This run uses the ASAP7 PDK with modified .lib files. The gates' delay, capacitance and power values were changed, so the results differ from those of the original ASAP7. The other PDK files (.lef, .gds, wire RC) are unchanged.

<file path="config.mk">
export PLATFORM = asap7
export DESIGN_NAME = mat_result_writer
export DESIGN_NICKNAME = d
export VERILOG_FILES = /design/src/rtl/mat_result_writer.sv
export SDC_FILE = /design/constraint.sdc
export NUM_CORES = 1
export LEC_CHECK = 0
export BC_NLDM_LIB_FILES = /design/modified/asap7sc7p5t_AO_RVT_FF_nldm_211120.lib /design/modified/asap7sc7p5t_INVBUF_RVT_FF_nldm_220122.lib /design/modified/asap7sc7p5t_OA_RVT_FF_nldm_211120.lib /design/modified/asap7sc7p5t_SIMPLE_RVT_FF_nldm_211120.lib /design/modified/asap7sc7p5t_SEQ_RVT_FF_nldm_220123.lib
export BUFFER_PORTS_ARGS = -buffer_cell BUFx2_ASAP7_75t_R
export CAP_MARGIN = 40
export CORE_ASPECT_RATIO = 0.6
export CORE_MARGIN = 1
export CORE_UTILIZATION = 45
export CORNER = BC
export CTS_BUF_LIST = BUFx8_ASAP7_75t_R BUFx16f_ASAP7_75t_R
export DETAILED_ROUTE_END_ITERATION = 12
export GPL_ROUTABILITY_DRIVEN = 0
export GPL_TIMING_DRIVEN = 0
export PLACE_DENSITY_LB_ADDON = 0.12
export SETUP_SLACK_MARGIN = 40.0
export SKIP_LAST_GASP = 1
export SYNTH_ARGS = -nofsm -noshare
export SYNTH_HDL_FRONTEND = slang
export SYNTH_SLANG_ARGS = --single-unit
</file>
<file path="constraint.sdc">
# times in ps, capacitances in fF
create_clock -name clk -period 540 [get_ports clk]
set_input_delay 108 -clock clk [delete_from_list [all_inputs] [get_ports clk]]
set_output_delay 108 -clock clk [all_outputs]
set_load 3 [all_outputs]
</file>
<file path="src/rtl/mat_result_writer.sv">
// Captures MAC results on the controller strobe and writes them to consecutive result RAM addresses.
// Latency: a strobe in cycle t with an empty FIFO gives wr_en in cycle t+1; done follows the last commit by 2 cycles.
// Backpressure: wr_ready low holds the write port stable and the 4-entry FIFO absorbs results; a push into a full FIFO with no pop is dropped and flagged.
//
// Ports:
//   clk, reset_n          clock and asynchronous active-low reset
//   start                 level; begins a collection when seen high in IDLE, must drop to leave DONE
//   wire_out, mac_in      one-cycle result strobe and the MAC result it qualifies
//   wr_ready              RAM accepts the presented write this cycle
//   wr_en/wr_addr/wr_data write request, address and data (FIFO head)
//   result_count          writes committed in the current/last operation
//   busy, done            status: COLLECT or DRAIN / DONE
//   overflow              sticky, set when a result is dropped
module mat_result_writer #(
  parameter int DATA_W    = 19,
  parameter int ADDR_W    = 5,
  parameter int N_RESULTS = 32
) (
  input  logic              clk,
  input  logic              reset_n,
  input  logic              start,
  input  logic              wire_out,
  input  logic [DATA_W-1:0] mac_in,
  input  logic              wr_ready,
  output logic              wr_en,
  output logic [ADDR_W-1:0] wr_addr,
  output logic [DATA_W-1:0] wr_data,
  output logic [ADDR_W:0]   result_count,
  output logic              busy,
  output logic              done,
  output logic              overflow
);

  typedef enum logic [1:0] {
    S_IDLE    = 2'd0,
    S_COLLECT = 2'd1,
    S_DRAIN   = 2'd2,
    S_DONE    = 2'd3
  } state_t;

  localparam logic [ADDR_W:0] LAST_CAP = (ADDR_W+1)'(N_RESULTS - 1);

  state_t state, state_nxt;

  // Result FIFO: 4 entries, power-of-two so the 2-bit pointers wrap naturally.
  logic [DATA_W-1:0] fifo_mem [4];
  logic [1:0]        rd_ptr, wr_ptr;
  logic [2:0]        fifo_cnt;
  logic              fifo_full, fifo_empty;

  logic [ADDR_W:0]   cap_cnt;
  logic              active, op_start, fifo_push, push_ok, commit, drop, last_cap;

  assign active     = (state == S_COLLECT) || (state == S_DRAIN);
  assign op_start   = (state == S_IDLE) && start;
  assign fifo_full  = (fifo_cnt == 3'd4);
  assign fifo_empty = (fifo_cnt == 3'd0);

  assign wr_en      = active && !fifo_empty;
  assign wr_data    = fifo_mem[rd_ptr];
  assign commit     = wr_en && wr_ready;

  // Only COLLECT listens to the strobe. A full FIFO still takes the push
  // when the head is leaving in the same cycle.
  assign fifo_push  = (state == S_COLLECT) && wire_out;
  assign push_ok    = fifo_push && (!fifo_full || commit);
  assign drop       = fifo_push && fifo_full && !commit;
  // Dropped results still count as captured so the operation always ends.
  assign last_cap   = fifo_push && (cap_cnt == LAST_CAP);

  assign busy = active;
  assign done = (state == S_DONE);

  always_ff @(posedge clk or negedge reset_n) begin
    if (!reset_n) begin
      state <= S_IDLE;
    end else begin
      state <= state_nxt;
    end
  end

  always_comb begin
    state_nxt = state;
    unique case (state)
      S_IDLE:    if (start) state_nxt = S_COLLECT;
      S_COLLECT: if (last_cap) state_nxt = S_DRAIN;
      // wr_en is exactly "FIFO not empty" here, so empty means nothing pending.
      S_DRAIN:   if (fifo_empty) state_nxt = S_DONE;
      S_DONE:    if (!start) state_nxt = S_IDLE;
      default:   state_nxt = S_IDLE;
    endcase
  end

  always_ff @(posedge clk or negedge reset_n) begin
    if (!reset_n) begin
      rd_ptr   <= '0;
      wr_ptr   <= '0;
      fifo_cnt <= '0;
      for (int i = 0; i < 4; i++) begin
        fifo_mem[i] <= '0;
      end
    end else if (op_start) begin
      rd_ptr   <= '0;
      wr_ptr   <= '0;
      fifo_cnt <= '0;
    end else begin
      if (push_ok) begin
        fifo_mem[wr_ptr] <= mac_in;
        wr_ptr           <= wr_ptr + 2'd1;
      end
      if (commit) begin
        rd_ptr <= rd_ptr + 2'd1;
      end
      unique case ({push_ok, commit})
        2'b10:   fifo_cnt <= fifo_cnt + 3'd1;
        2'b01:   fifo_cnt <= fifo_cnt - 3'd1;
        default: fifo_cnt <= fifo_cnt;
      endcase
    end
  end

  always_ff @(posedge clk or negedge reset_n) begin
    if (!reset_n) begin
      wr_addr      <= '0;
      result_count <= '0;
      cap_cnt      <= '0;
      overflow     <= 1'b0;
    end else if (op_start) begin
      wr_addr      <= '0;
      result_count <= '0;
      cap_cnt      <= '0;
      overflow     <= 1'b0;
    end else begin
      if (commit) begin
        // Wraps to 0 after the final commit when N_RESULTS = 2^ADDR_W.
        wr_addr      <= wr_addr + 1'b1;
        result_count <= result_count + 1'b1;
      end
      if (fifo_push) begin
        cap_cnt <= cap_cnt + 1'b1;
      end
      if (drop) begin
        overflow <= 1'b1;
      end
    end
  end

endmodule

</file>
<file path="asap7_excerpts/config.mk">
# Some lines of asap7/config.mk
# The design's config.mk overrides what is set with ?=.
export DONT_USE_CELLS          = *x1p*_ASAP7* *xp*_ASAP7*
export DONT_USE_CELLS          += SDF* ICG*
export PLACE_DENSITY ?= 0.60
export MIN_ROUTING_LAYER       ?= M2
export MIN_CLK_ROUTING_LAYER   ?= M4
export MAX_ROUTING_LAYER       ?= M7
</file>
<file path="asap7_excerpts/tech.lef">
# Some lines of asap7/lef/asap7_tech_1x_201209.lef
LAYER M1
  TYPE ROUTING ;
  DIRECTION VERTICAL ;
  PITCH 0.036 ;
  WIDTH 0.018 ;
END M1
LAYER M2
  TYPE ROUTING ;
  DIRECTION HORIZONTAL ;
  WIDTH 0.018 ;
  PITCH 0.045 0.036 ;
END M2
LAYER M3
  TYPE ROUTING ;
  DIRECTION VERTICAL ;
  PITCH 0.036 ;
  WIDTH 0.018 ;
END M3
LAYER M4
  TYPE ROUTING ;
  DIRECTION HORIZONTAL ;
  PITCH 0.048 ;
  WIDTH 0.024 ;
END M4
LAYER M5
  TYPE ROUTING ;
  DIRECTION VERTICAL ;
  PITCH 0.048 ;
  WIDTH 0.024 ;
END M5
LAYER M6
  TYPE ROUTING ;
  DIRECTION HORIZONTAL ;
  PITCH 0.064 ;
  WIDTH 0.032 ;
END M6
LAYER M7
  TYPE ROUTING ;
  DIRECTION VERTICAL ;
  PITCH 0.064 ;
  WIDTH 0.032 ;
  TYPE ROUTING ;
  DIRECTION VERTICAL ;
END M7
# Some lines of asap7/lef/asap7sc7p5t_28_R_1x_220121a.lef
SITE asap7sc7p5t
  CLASS CORE ;
  SIZE 0.054 BY 0.270 ;
END asap7sc7p5t
</file>
<file path="asap7_excerpts/setRC.tcl">
# Some lines of asap7/setRC.tcl
# Resistance in kohm and capacitance in fF, per um of wire. Final timing uses extracted values instead.
set_layer_rc -layer M2 -resistance 4.62311E-02 -capacitance 1.84542E-01
set_layer_rc -layer M3 -resistance 3.63251E-02 -capacitance 1.53955E-01
set_layer_rc -layer M4 -resistance 2.03083E-02 -capacitance 1.89434E-01
set_layer_rc -layer M5 -resistance 1.93005E-02 -capacitance 1.71593E-01
set_layer_rc -layer M6 -resistance 1.18619E-02 -capacitance 1.76146E-01
set_layer_rc -layer M7 -resistance 1.25311E-02 -capacitance 1.47030E-01
set_wire_rc -signal -resistance 3.23151E-02 -capacitance 1.73323E-01
set_wire_rc -clock -resistance 5.13971E-02 -capacitance 1.44549E-01
</file>
<file path="asap7_excerpts/modified/cells.lib">
/* modified .lib (not the original values) */
/* An excerpt, not the whole library; the values are the modified ones that the flow read. Cells:
   for some kinds of gate, the type with the most total area after synthesis. Some cells of the
   worst setup path after layout are included. Delay tables are given for some arcs of that path,
   cut to the rows and columns near its slews and loads. The other tables are samples, cut to their
   first index points. Units and nominal conditions, the same in each file, are given once.
   Everything else is left out. */
/* /design/modified/asap7sc7p5t_AO_RVT_FF_nldm_211120.lib (modified) */
library (asap7sc7p5t_AO_RVT_FF_nldm_211120) {
  delay_model : table_lookup;
  capacitive_load_unit (1,ff);
  leakage_power_unit : "1pW";
  time_unit : "1ps";
  voltage_unit : "1V";
  nom_voltage : 0.77;
  lu_table_template (delay_template_7x7_x1) {
    variable_1 : input_net_transition;
    variable_2 : total_output_net_capacitance;
  }
  power_lut_template (power_template_7x7_x1) {
    variable_1 : input_transition_time;
    variable_2 : total_output_net_capacitance;
  }
  cell (AO21x1_ASAP7_75t_R) {
    area : 0.08748;
    leakage_power () {
      value : 86.1159;
    }
    pin (Y) {
      direction : output;
      function : "(A1 * A2) + (B)";
      timing () {
        related_pin : "A1";
        timing_sense : positive_unate;
        timing_type : combinational;
        cell_fall (delay_template_7x7_x1) {
          index_1 ("20, 40");
          index_2 ("0.72, 1.44, 2.88");
          values ( \
            "23.2824, 26.0331, 30.7769", \
            "28.5429, 31.3555, 36.2354" \
          );
        }
      }
      timing () {
        related_pin : "A2";
        timing_sense : positive_unate;
        timing_type : combinational;
        cell_fall (delay_template_7x7_x1) {
          index_1 ("10, 20");
          index_2 ("0.72, 1.44");
          values ( \
            "18.6185, 21.3214", \
            "21.8636, 24.6044" \
          );
        }
      }
      internal_power () {
        related_pin : "B";
        when : "(!A1 * !A2)";
        rise_power (power_template_7x7_x1) {
          index_1 ("5, 10");
          index_2 ("0.72, 1.44");
          values ( \
            "0.143247, 0.149986", \
            "0.136369, 0.141915" \
          );
        }
      }
    }
    pin (A1) {
      direction : input;
      capacitance : 0.731609;
    }
    pin (A2) {
      direction : input;
      capacitance : 0.748324;
    }
    pin (B) {
      direction : input;
      capacitance : 0.748666;
    }
  }
}
/* /design/modified/asap7sc7p5t_INVBUF_RVT_FF_nldm_220122.lib (modified) */
library (asap7sc7p5t_INVBUF_RVT_FF_nldm_211120) {
  lu_table_template (delay_template_7x7_x1) {
    variable_1 : input_net_transition;
    variable_2 : total_output_net_capacitance;
  }
  cell (BUFx2_ASAP7_75t_R) {
    area : 0.0729;
    leakage_power () {
      value : 86.1088;
    }
    pin (Y) {
      direction : output;
      function : "A";
      timing () {
        related_pin : "A";
        timing_sense : positive_unate;
        timing_type : combinational;
        cell_fall (delay_template_7x7_x1) {
          index_1 ("10, 20, 40, 80");
          index_2 ("2.88, 5.76, 11.52, 23.04");
          values ( \
            "18.4523, 22.5035, 29.9292, 44.3459", \
            "21.806, 25.8601, 33.2406, 47.6495", \
            "27.0317, 31.2241, 38.7016, 53.1288", \
            "34.3127, 38.6205, 46.305, 60.6939" \
          );
        }
      }
    }
    pin (A) {
      direction : input;
      capacitance : 0.69245;
    }
  }
  cell (INVx1_ASAP7_75t_R) {
    area : 0.04374;
    leakage_power () {
      value : 37.1825;
    }
    pin (Y) {
      direction : output;
      function : "!A";
      timing () {
        related_pin : "A";
        timing_sense : negative_unate;
        timing_type : combinational;
        cell_rise (delay_template_7x7_x1) {
          index_1 ("5, 10");
          index_2 ("0.72, 1.44");
          values ( \
            "6.48656, 8.95298", \
            "8.33247, 11.0532" \
          );
        }
      }
    }
    pin (A) {
      direction : input;
      capacitance : 0.936691;
    }
  }
}
/* /design/modified/asap7sc7p5t_OA_RVT_FF_nldm_211120.lib (modified) */
library (asap7sc7p5t_OA_RVT_FF_nldm_211120) {
  lu_table_template (delay_template_7x7_x1) {
    variable_1 : input_net_transition;
    variable_2 : total_output_net_capacitance;
  }
  cell (OA211x2_ASAP7_75t_R) {
    area : 0.11664;
    leakage_power () {
      value : 168.101;
    }
    pin (Y) {
      direction : output;
      function : "(A1 * B * C) + (A2 * B * C)";
      timing () {
        related_pin : "A1";
        timing_sense : positive_unate;
        timing_type : combinational;
        cell_rise (delay_template_7x7_x1) {
          index_1 ("5, 10");
          index_2 ("1.44, 2.88");
          values ( \
            "14.3257, 16.4602", \
            "15.3762, 17.4399" \
          );
        }
      }
    }
    pin (A1) {
      direction : input;
      capacitance : 0.790102;
    }
    pin (A2) {
      direction : input;
      capacitance : 0.832812;
    }
    pin (B) {
      direction : input;
      capacitance : 0.638045;
    }
    pin (C) {
      direction : input;
      capacitance : 0.653001;
    }
  }
}
/* /design/modified/asap7sc7p5t_SIMPLE_RVT_FF_nldm_211120.lib (modified) */
library (asap7sc7p5t_SIMPLE_RVT_FF_nldm_250407) {
  lu_table_template (delay_template_7x7) {
    variable_1 : input_net_transition;
    variable_2 : total_output_net_capacitance;
  }
  power_lut_template (power_template_7x7) {
    variable_1 : input_transition_time;
    variable_2 : total_output_net_capacitance;
  }
  cell (AND3x1_ASAP7_75t_R) {
    area : 0.08748;
    cell_leakage_power : 118.647;
    leakage_power () {
      value : 118.647;
    }
    pin (Y) {
      direction : output;
      function : "(A * B * C)";
      timing () {
        related_pin : "A";
        timing_sense : positive_unate;
        timing_type : combinational;
        cell_rise (delay_template_7x7) {
          index_1 ("5, 10");
          index_2 ("0.72, 1.44, 2.88");
          values ( \
            "20.6844, 24.0461, 29.7865", \
            "22.3334, 25.6764, 31.4079" \
          );
        }
      }
    }
    pin (A) {
      direction : input;
      capacitance : 0.627189;
    }
    pin (B) {
      direction : input;
      capacitance : 0.587949;
    }
    pin (C) {
      direction : input;
      capacitance : 0.6196;
    }
  }
  cell (NAND2x1_ASAP7_75t_R) {
    area : 0.08748;
    cell_leakage_power : 132.901;
    leakage_power () {
      value : 132.901;
    }
    pin (Y) {
      direction : output;
      function : "(!A) + (!B)";
      timing () {
        related_pin : "A";
        timing_sense : negative_unate;
        timing_type : combinational;
        cell_rise (delay_template_7x7) {
          index_1 ("5, 10");
          index_2 ("0.72, 1.44, 2.88");
          values ( \
            "5.89375, 7.41547, 10.3735", \
            "7.13942, 8.67023, 11.6484" \
          );
        }
      }
    }
    pin (A) {
      direction : input;
      capacitance : 1.07898;
    }
    pin (B) {
      direction : input;
      capacitance : 1.08055;
    }
  }
  cell (NOR2x1_ASAP7_75t_R) {
    area : 0.08748;
    cell_leakage_power : 88.5347;
    leakage_power () {
      value : 88.5347;
    }
    pin (Y) {
      direction : output;
      function : "(!A * !B)";
      timing () {
        related_pin : "A";
        timing_sense : negative_unate;
        timing_type : combinational;
        cell_rise (delay_template_7x7) {
          index_1 ("5, 10, 20");
          index_2 ("0.72, 1.44");
          values ( \
            "9.40427, 12.0226", \
            "11.0935, 13.7954", \
            "13.2697, 16.4911" \
          );
        }
      }
      internal_power () {
        related_pin : "B";
        rise_power (power_template_7x7) {
          index_1 ("5, 10, 20");
          index_2 ("0.72, 1.44, 2.88");
          values ( \
            "0.617744, 0.63202, 0.643502", \
            "0.601871, 0.61371, 0.629312", \
            "0.599066, 0.605073, 0.615024" \
          );
        }
      }
    }
    pin (A) {
      direction : input;
      capacitance : 1.56879;
    }
    pin (B) {
      direction : input;
      capacitance : 1.59003;
    }
  }
  cell (OR3x1_ASAP7_75t_R) {
    area : 0.08748;
    cell_leakage_power : 84.4558;
    leakage_power () {
      value : 84.4558;
    }
    pin (Y) {
      direction : output;
      function : "(A) + (B) + (C)";
      timing () {
        related_pin : "A";
        timing_sense : positive_unate;
        timing_type : combinational;
        cell_rise (delay_template_7x7) {
          index_1 ("5, 10, 20");
          index_2 ("0.72, 1.44, 2.88");
          values ( \
            "10.1852, 12.3074, 16.2851", \
            "11.62, 13.7449, 17.7303", \
            "13.5799, 15.7353, 19.7752" \
          );
        }
      }
    }
    pin (A) {
      direction : input;
      capacitance : 0.849804;
    }
    pin (B) {
      direction : input;
      capacitance : 0.797143;
    }
    pin (C) {
      direction : input;
      capacitance : 0.840148;
    }
  }
  cell (TIEHIx1_ASAP7_75t_R) {
    area : 0.04374;
    cell_leakage_power : 1.72104;
    leakage_power () {
      value : 1.72104;
    }
    pin (H) {
      direction : output;
      function : "1";
    }
  }
  cell (XNOR2x2_ASAP7_75t_R) {
    area : 0.16038;
    cell_leakage_power : 230.004;
    leakage_power () {
      value : 230.004;
    }
    pin (Y) {
      direction : output;
      function : "(A * B) + (!A * !B)";
      timing () {
        related_pin : "A";
        timing_sense : non_unate;
        timing_type : combinational;
        cell_rise (delay_template_7x7) {
          index_1 ("5, 10");
          index_2 ("1.44, 2.88");
          values ( \
            "23.8456, 26.4531", \
            "25.1743, 27.788" \
          );
        }
      }
    }
    pin (A) {
      direction : input;
      capacitance : 1.43938;
    }
    pin (B) {
      direction : input;
      capacitance : 1.34907;
    }
  }
}
/* /design/modified/asap7sc7p5t_SEQ_RVT_FF_nldm_220123.lib (modified) */
library (asap7sc7p5t_SEQ_RVT_FF_nldm_220123) {
  lu_table_template (delay_template_7x7) {
    variable_1 : input_net_transition;
    variable_2 : total_output_net_capacitance;
  }
  power_lut_template (passive_power_template_7x1) {
    variable_1 : input_transition_time;
  }
  cell (DFFASRHQNx1_ASAP7_75t_R) {
    area : 0.37908;
    leakage_power () {
      value : 388.969;
    }
    pin (QN) {
      direction : output;
      function : "IQN";
      timing () {
        related_pin : "CLK";
        timing_sense : non_unate;
        timing_type : rising_edge;
        cell_fall (delay_template_7x7) {
          index_1 ("10, 20, 40");
          index_2 ("0.72, 1.44, 2.88");
          values ( \
            "42.2406, 46.5955, 53.6069", \
            "45.351, 49.699, 56.72", \
            "49.9577, 54.302, 61.3127" \
          );
        }
      }
    }
    pin (CLK) {
      direction : input;
      capacitance : 0.699381;
      internal_power () {
        when : "(!D * !RESETN * !SETN * !QN)";
        rise_power (passive_power_template_7x1) {
          index_1 ("5, 10, 20");
          values ( \
            "0.36795, 0.362626, 0.357469" \
          );
        }
      }
    }
    pin (D) {
      direction : input;
      capacitance : 0.866566;
    }
    pin (RESETN) {
      direction : input;
      capacitance : 1.11604;
    }
    pin (SETN) {
      direction : input;
      capacitance : 1.6186;
    }
    ff (IQN,IQNN) {
      clear : "!SETN";
      clocked_on : "CLK";
      next_state : "!D";
      preset : "!RESETN";
    }
  }
}
</file>
(results with the modified .lib)
Yosys cells after proc, flatten, opt, wreduce, memory -nomap -nowiden

Index checks and enable logic that the tools add are counted.

$add $sub $neg: 7
Multipliers: 0
Div/mod/pow operators: 0
Magnitude comparators: 3
Eq/ne operators: 11
Shift-type cells: 0
Multiplexer cells: 25
Bitwise operators: 3
Reduce and logical (&&, ||, !) cells: 23

Operators with widths:

| operator              | count |
|---|---|
| $bwmux W76            | 1 |
| $mux W19              | 3 |
| $bmux W19 S2          | 1 |
| $demux W19 S2         | 1 |
| $mux W6               | 4 |
| $mux W2               | 8 |
| $add A6 B1 Y6 const B | 2 |
| $mux W5               | 2 |
| $logic_and A1 B1 Y1   | 9 |
| $ne A2 B2 Y1 const B  | 4 |
| $pmux W2 S4           | 1 |
| $reduce_bool A2 Y1    | 4 |
| $eq A2 B2 Y1 const B  | 3 |
| $eq A6 B5 Y1 const B  | 1 |
| $ge A3 B3 Y1 const B  | 2 |
| $not A2 Y3            | 2 |
| $pmux W3 S2           | 1 |
| $add A5 B1 Y5 const B | 1 |
| $add A2 B1 Y2 const B | 2 |
| $eq A2 B1 Y1 const B  | 2 |
| $reduce_and A4 Y1     | 1 |
| $add A3 B1 Y3 const B | 1 |
| $eq A3 B3 Y1 const B  | 1 |
| $logic_not A1 Y1      | 3 |
| 10 further kinds      | 12 |

Register bits after elaboration: 103
Latch bits: 0
RAM bits: 0
Memory bits (read-only): 0
Input bits: 24
Memories kept: 0

Longest topological paths before layout

Depth in word-level cells: 9
Depth in mapped cells: 8
Depth with buffers taken out: 6

Worst setup path after synthesis

Ideal clock, no wire load.

Kind: flip-flop to output port
Start: register rd_ptr[1]
End: output wr_data[17]
Arrival time: 177.5 ps
Data required time: 432.0 ps
Slack: 254.5 ps
Cell stages (with the launch flop): 6
Path buffers: 3
Cell sequence: DFFASRHQNx1 > BUFx2 > BUFx2 > BUFx2 > AO21x1 > AO21x1

Word-level cells in the longest chain between the ends: 4

Ends and longest elaborated chain:

| what                                        | line | source |
|---|---|---|
| from (decl)                                 | 47   | `logic [1:0] rd_ptr, wr_ptr;` |
| from (signal assigned)                      | 112  | `rd_ptr <= rd_ptr + 2'd1;` |
| $not A2 Y3 (not written as such)            | 60   | `assign wr_data = fifo_mem[rd_ptr];` |
| $bmux W19 S2                                | 60   |  |
| $mux W19 (not written as such) (2 in a row) | 60   |  |
| to (decl)                                   | 27   | `output logic [DATA_W-1:0] wr_data,` |

Every way passes these cells. The select of a mux whose other input is x is not followed.

Worst setup path in the final report

Start: register rd_ptr[1]
End: output wr_data[10]

The elaborated chain is that of the path after synthesis.

Cells and area after synthesis, for the excerpt's cell types

Instances and area:

| library cell     | count | total area (um2) |
|---|---|---|
| DFFASRHQNx1      | 103   | 39.045 |
| NOR2x1           | 98    | 8.573 |
| AO21x1           | 86    | 7.523 |
| NAND2x1          | 31    | 2.712 |
| OA211x2          | 22    | 2.566 |
| INVx1            | 58    | 2.537 |
| AND3x1           | 17    | 1.487 |
| BUFx2            | 18    | 1.312 |
| XNOR2x2          | 7     | 1.123 |
| OR3x1            | 11    | 0.962 |
| TIEHIx1          | 1     | 0.044 |
| other types (21) | 93    | 10.775 |
| all cells        | 545   | 78.659 |

Slew, load and delay along the final worst setup path

Extracted parasitics: loads include the wires, and delays are computed at the effective capacitance, not at the whole load.

Kind: flip-flop to output port
Clock arrival at the launching flip-flop: 49.5 ps

Arc by arc:

| library cell | pins    | edges      | wire delay to the input (ps) | slew at the input (ps) | load capacitance (fF) | cell delay (ps) |
|---|---|---|---|---|---|---|
| DFFASRHQNx1  | CLK->QN | rise->fall | 0.0                          | 19.6                   | 0.81                  | 45.7 |
| BUFx2        | A->Y    | fall->fall | 0.1                          | 16.3                   | 4.14                  | 22.0 |
| BUFx2        | A->Y    | fall->fall | 0.7                          | 15.5                   | 17.04                 | 36.6 |
| BUFx2        | A->Y    | fall->fall | 2.3                          | 53.2                   | 11.39                 | 39.4 |
| AO21x1       | A1->Y   | fall->fall | 4.6                          | 39.2                   | 0.79                  | 28.6 |
| AO21x1       | A2->Y   | fall->fall | 0.0                          | 10.3                   | 0.83                  | 19.1 |
| BUFx2        | A->Y    | fall->fall | 0.1                          | 10.3                   | 3.21                  | 18.9 |

Arrival time: 267.9 ps
Data required time: 432.0 ps
Slack: 164.1 ps

(results with the modified .lib)
==> run_results.csv <==
group,metric,value,unit
status,outcome,"complete, no violations",
timing,timing.final.ws_setup,164.1,ps
cts,cts_tree,"done",
cells_and_area,ff_latch_area,39.05,um2
timing,timing.fmax,2.660,GHz
cells_and_area,design_area,92.25,um2
cells_and_area,final_layout_size_suffix_gt1_frac,0.2715,
pwr,p_clk_frac,0.135,
critical_path,crit_arrival,268,ps
global_route,grt_max_degree,43,
placement,port_buffers,57,
global_route,overflow,0,
synth,yosysTopAreaCell,"DFFASRHQNx1",
pwr,power,1.858,mW
floorplan,dieHeight,12.24,um
cts,cts_setup_buffers,0,
cells_and_area,multi_input_area,33.18,um2
hold_path,hold_path_class,"register to register",
critical_path,crit-reg2reg-launch,"state[1]$_DFFE_PN0P_",
cts,numClockSinks,103,
synth,synth-seq-cells,103,
critical_path,crit_fanout,10,
routing,vias,5476,
pwr,sw_frac_of_total,0.3952,
critical_path,cp-start-kind,"register",
cts,cts_buffers,9,
cts,clockBufferDepth,2,
synth,synth_cell_types,32,
pwr,ir_worst_vdd,0.004372,V
timing,slew_violations,0,
timing,period_share,0.6962,
placement,detailed_place_hpwl,1164,um
synth,synth_top_area_share,0.4964,
cells_and_area,final_net_count,741,
timing,hold_ws,51.71,ps
routing,drc_errors,0,
pwr,pwr-share-seq,0.354,
critical_path,worst_ep_required_time,432,ps
cells_and_area,diodes,0,
critical_path,ff2ff_path_depth,8,
placement,placed_area,90.09,um2
cells_and_area,final_cells,796,
cts,clockRootBuffer,"BUFx8",
critical_path,regToRegSetupSlack,282,ps
hold_path,holdPathStages,1,
timing,slew-limit-headroom,0.6834,
critical_path,timing.rr.end,"fifo_mem[69]$_DFFE_PN0P_",
timing,hold_violations,0,
floorplan,die-area,233.4,um2
synth,syn_area_per_cell,0.1443,um2
cts,clkTransAtPathRegs,20,ps
synth,synthesis.instances,545,
timing,clock_skew,3.652,ps
global_route,grt_usage,0.09119,
cells_and_area,fillCellCount,882,
floorplan,initial_utilization,0.4629,
floorplan,io_pins,58,
routing,drt-m2-wl,714,um
cts,holdBufCountCts,0,
floorplan,core,169.9,um2
routing,first_iter_violations,126,
critical_path,slowest_delay,46,ps
pwr,power.switching,0.7343,mW
cells_and_area,syn_to_final_growth,17.28,%
cts,cts_htree_levels,3,
pwr,intPower,1.124,mW
routing,dr.pass1.iters,4,
floorplan,rows,37,
global_route,grt_pass1_wl,2668,um
cells_and_area,post-route-util,0.5429,
synth,yosys-top-cells-area,"DFFASRHQNx1, NOR2x1, AO21x1",
synth,synthesis.area,78.66,um2
cts,ctsResizeCount,0,
flow_run,drv_cap,0,
critical_path,critPathSlowestCell,"DFFASRHQNx1",
hold_path,whs_endpoint,"overflow$_DFFE_PN0P_",
timing,grt_setup_unrepaired,"no",
synth,synthFlopType,"DFFASRHQNx1",
pwr,comb_power_share,0.510,
critical_path,path_class,"register to output port",
routing,dr.max_layer_used,"M5",
timing,tightest_slew,101.3,ps
global_route,grt_pass1_vias,5097,
synth,synth-seq-area-share,0.4964,
synth,synthArstFlopShare,1.000,
routing,wl_m3,767,um
critical_path,crit_top_cell,"BUFx2",
pwr,powerDensity,20140,nW/um2
routing,wl_per_cell,2.127,um
timing,setup_violations,0,
placement,place_ws,223.0,ps
placement,post-place-cells,780,
critical_path,worst_setup_path_end_kind,"output port",
cts,clock_latency,49,ps
floorplan,die_w,19.07,um
pwr,p_leak,68.20,nW
synth,yosys_warnings,1,
hold_path,worstHoldStart,"overflow$_DFFE_PN0P_",
routing,antenna_left,0,
routing,viasPerCell,6.879,
routing,wirelength,1693,um
timing,min_period,375.9,ps
critical_path,worstPathCellList,"BUFx2, BUFx2, BUFx2, AO21x1, AO21x1, BUFx2",
timing,tns,0,ps
routing,route.m4.wl,174,um
-- cells in the mapped netlist (7+ instances only) --
master       instances
OR3x1               11
INVx1               58
XNOR2x2              7
DFFASRHQNx1        103
AO21x1              86
AND2x2              10
BUFx2               18
OA211x2             22
NAND2x1             31
AND3x1              17
NOR2x1              98
AO21x2              30
-- cells in the final DEF, fill, tap and decap left out, types with 2 or more instances in the layout --
cell type | Yosys | layout
DFFASRHQNx1 | 103 | 103
TIEHIx1 | 1 | 103
NOR2x1 | 98 | 98
AO21x1 | 86 | 86
BUFx2 | 18 | 74
INVx1 | 58 | 58
NAND2x1 | 31 | 31
AO21x2 | 30 | 30
OA211x2 | 22 | 22
AND3x1 | 17 | 17
OR3x1 | 11 | 11
AND2x2 | 10 | 10
BUFx8 | 0 | 9
XNOR2x2 | 7 | 7
BUFx3 | 6 | 7
BUFx6f | 6 | 6
OAI21x1 | 6 | 6
OR4x1 | 5 | 5
OR2x2 | 4 | 4
AOI21x1 | 4 | 4
INVx2 | 2 | 3
AND3x4 | 3 | 3
BUFx12f | 3 | 3
XOR2x2 | 3 | 3
INVx3 | 0 | 3
BUFx4f | 2 | 2
OA21x2 | 2 | 2
BUFx16f | 0 | 2
-- sequential cells by signal, summed over array words and instances, names as in the netlist --
register / cells
fifo_mem: 76
cap_cnt: 6
fifo_cnt: 3
rd_ptr: 2
result_count: 6
state: 2
overflow: 1
wr_ptr: 2
wr_addr: 5
-- kinds of logic (layout without fill, tap and decap cells) --
family	count (synthesis)	after routing	synth area share
compound gates	152	152	0.1881
flops	103	103	0.4964
simple gates	183	183	0.2111
xor+xnor	11	11	0.02261
other cells	1	103	0.0005561
buf+inv	95	170	0.08119
-- final cells by class --
class | count | area share
plain buffers | 35 | 0.04046
multi-input cells | 346 | 0.3597
clock inverters | 7 | 0.006322
repair buffers | 59 | 0.05216
inverters | 60 | 0.02877
tie cells | 103 | 0.04884
well taps | 74 | 0.02339
flip-flops and latches | 103 | 0.4233
clock buffers | 9 | 0.01707
-- metal layers --
metal / vias to the layer above / GRT usage
M1: 2003 / -
M7: - / 0
M3: 376 / 0.1706
M6: 0 / 0
M2: 3047 / 0.2322
M4: 50 / 0.02585
M5: 0 / 0.01997
-- power groups by stage --
stage	Combinational, mW	Clock, mW	Sequential (mW)
after CTS	0.949	0.255	0.659
after detailed placement	0.945	0	0.668
after floorplan	0.771	0	0.656
after global routing	0.984	0.263	0.667
after global placement	0.936	0	0.667
final	0.948	0.252	0.658
-- worst max-delay path by stage --
stage	from	end	slack [ps]	cells after the start
floorplan	rd_ptr[1]$_DFFE_PN0P_	wr_data[17]	255	5
CTS	rd_ptr[1]$_DFFE_PN0P_	wr_data[7]	166	6
finish	rd_ptr[1]$_DFFE_PN0P_	wr_data[10]	164	6
global route	rd_ptr[1]$_DFFE_PN0P_	wr_data[11]	157	6
detailed placement	rd_ptr[1]$_DFFE_PN0P_	wr_data[7]	223	6
global placement	rd_ptr[1]$_DFFE_PN0P_	wr_data[7]	223	6
-- critical path: cells and delay by family, from the launching register on --
| kind | cells | cell delay, ps |
|---|---|---|
| flip-flops | 1 | 46 |
| buffers and inverters | 4 | 117 |
| AO/OA/AOI/OAI | 2 | 48 |
No activity file was read; power rests on OpenSTA's default activity.
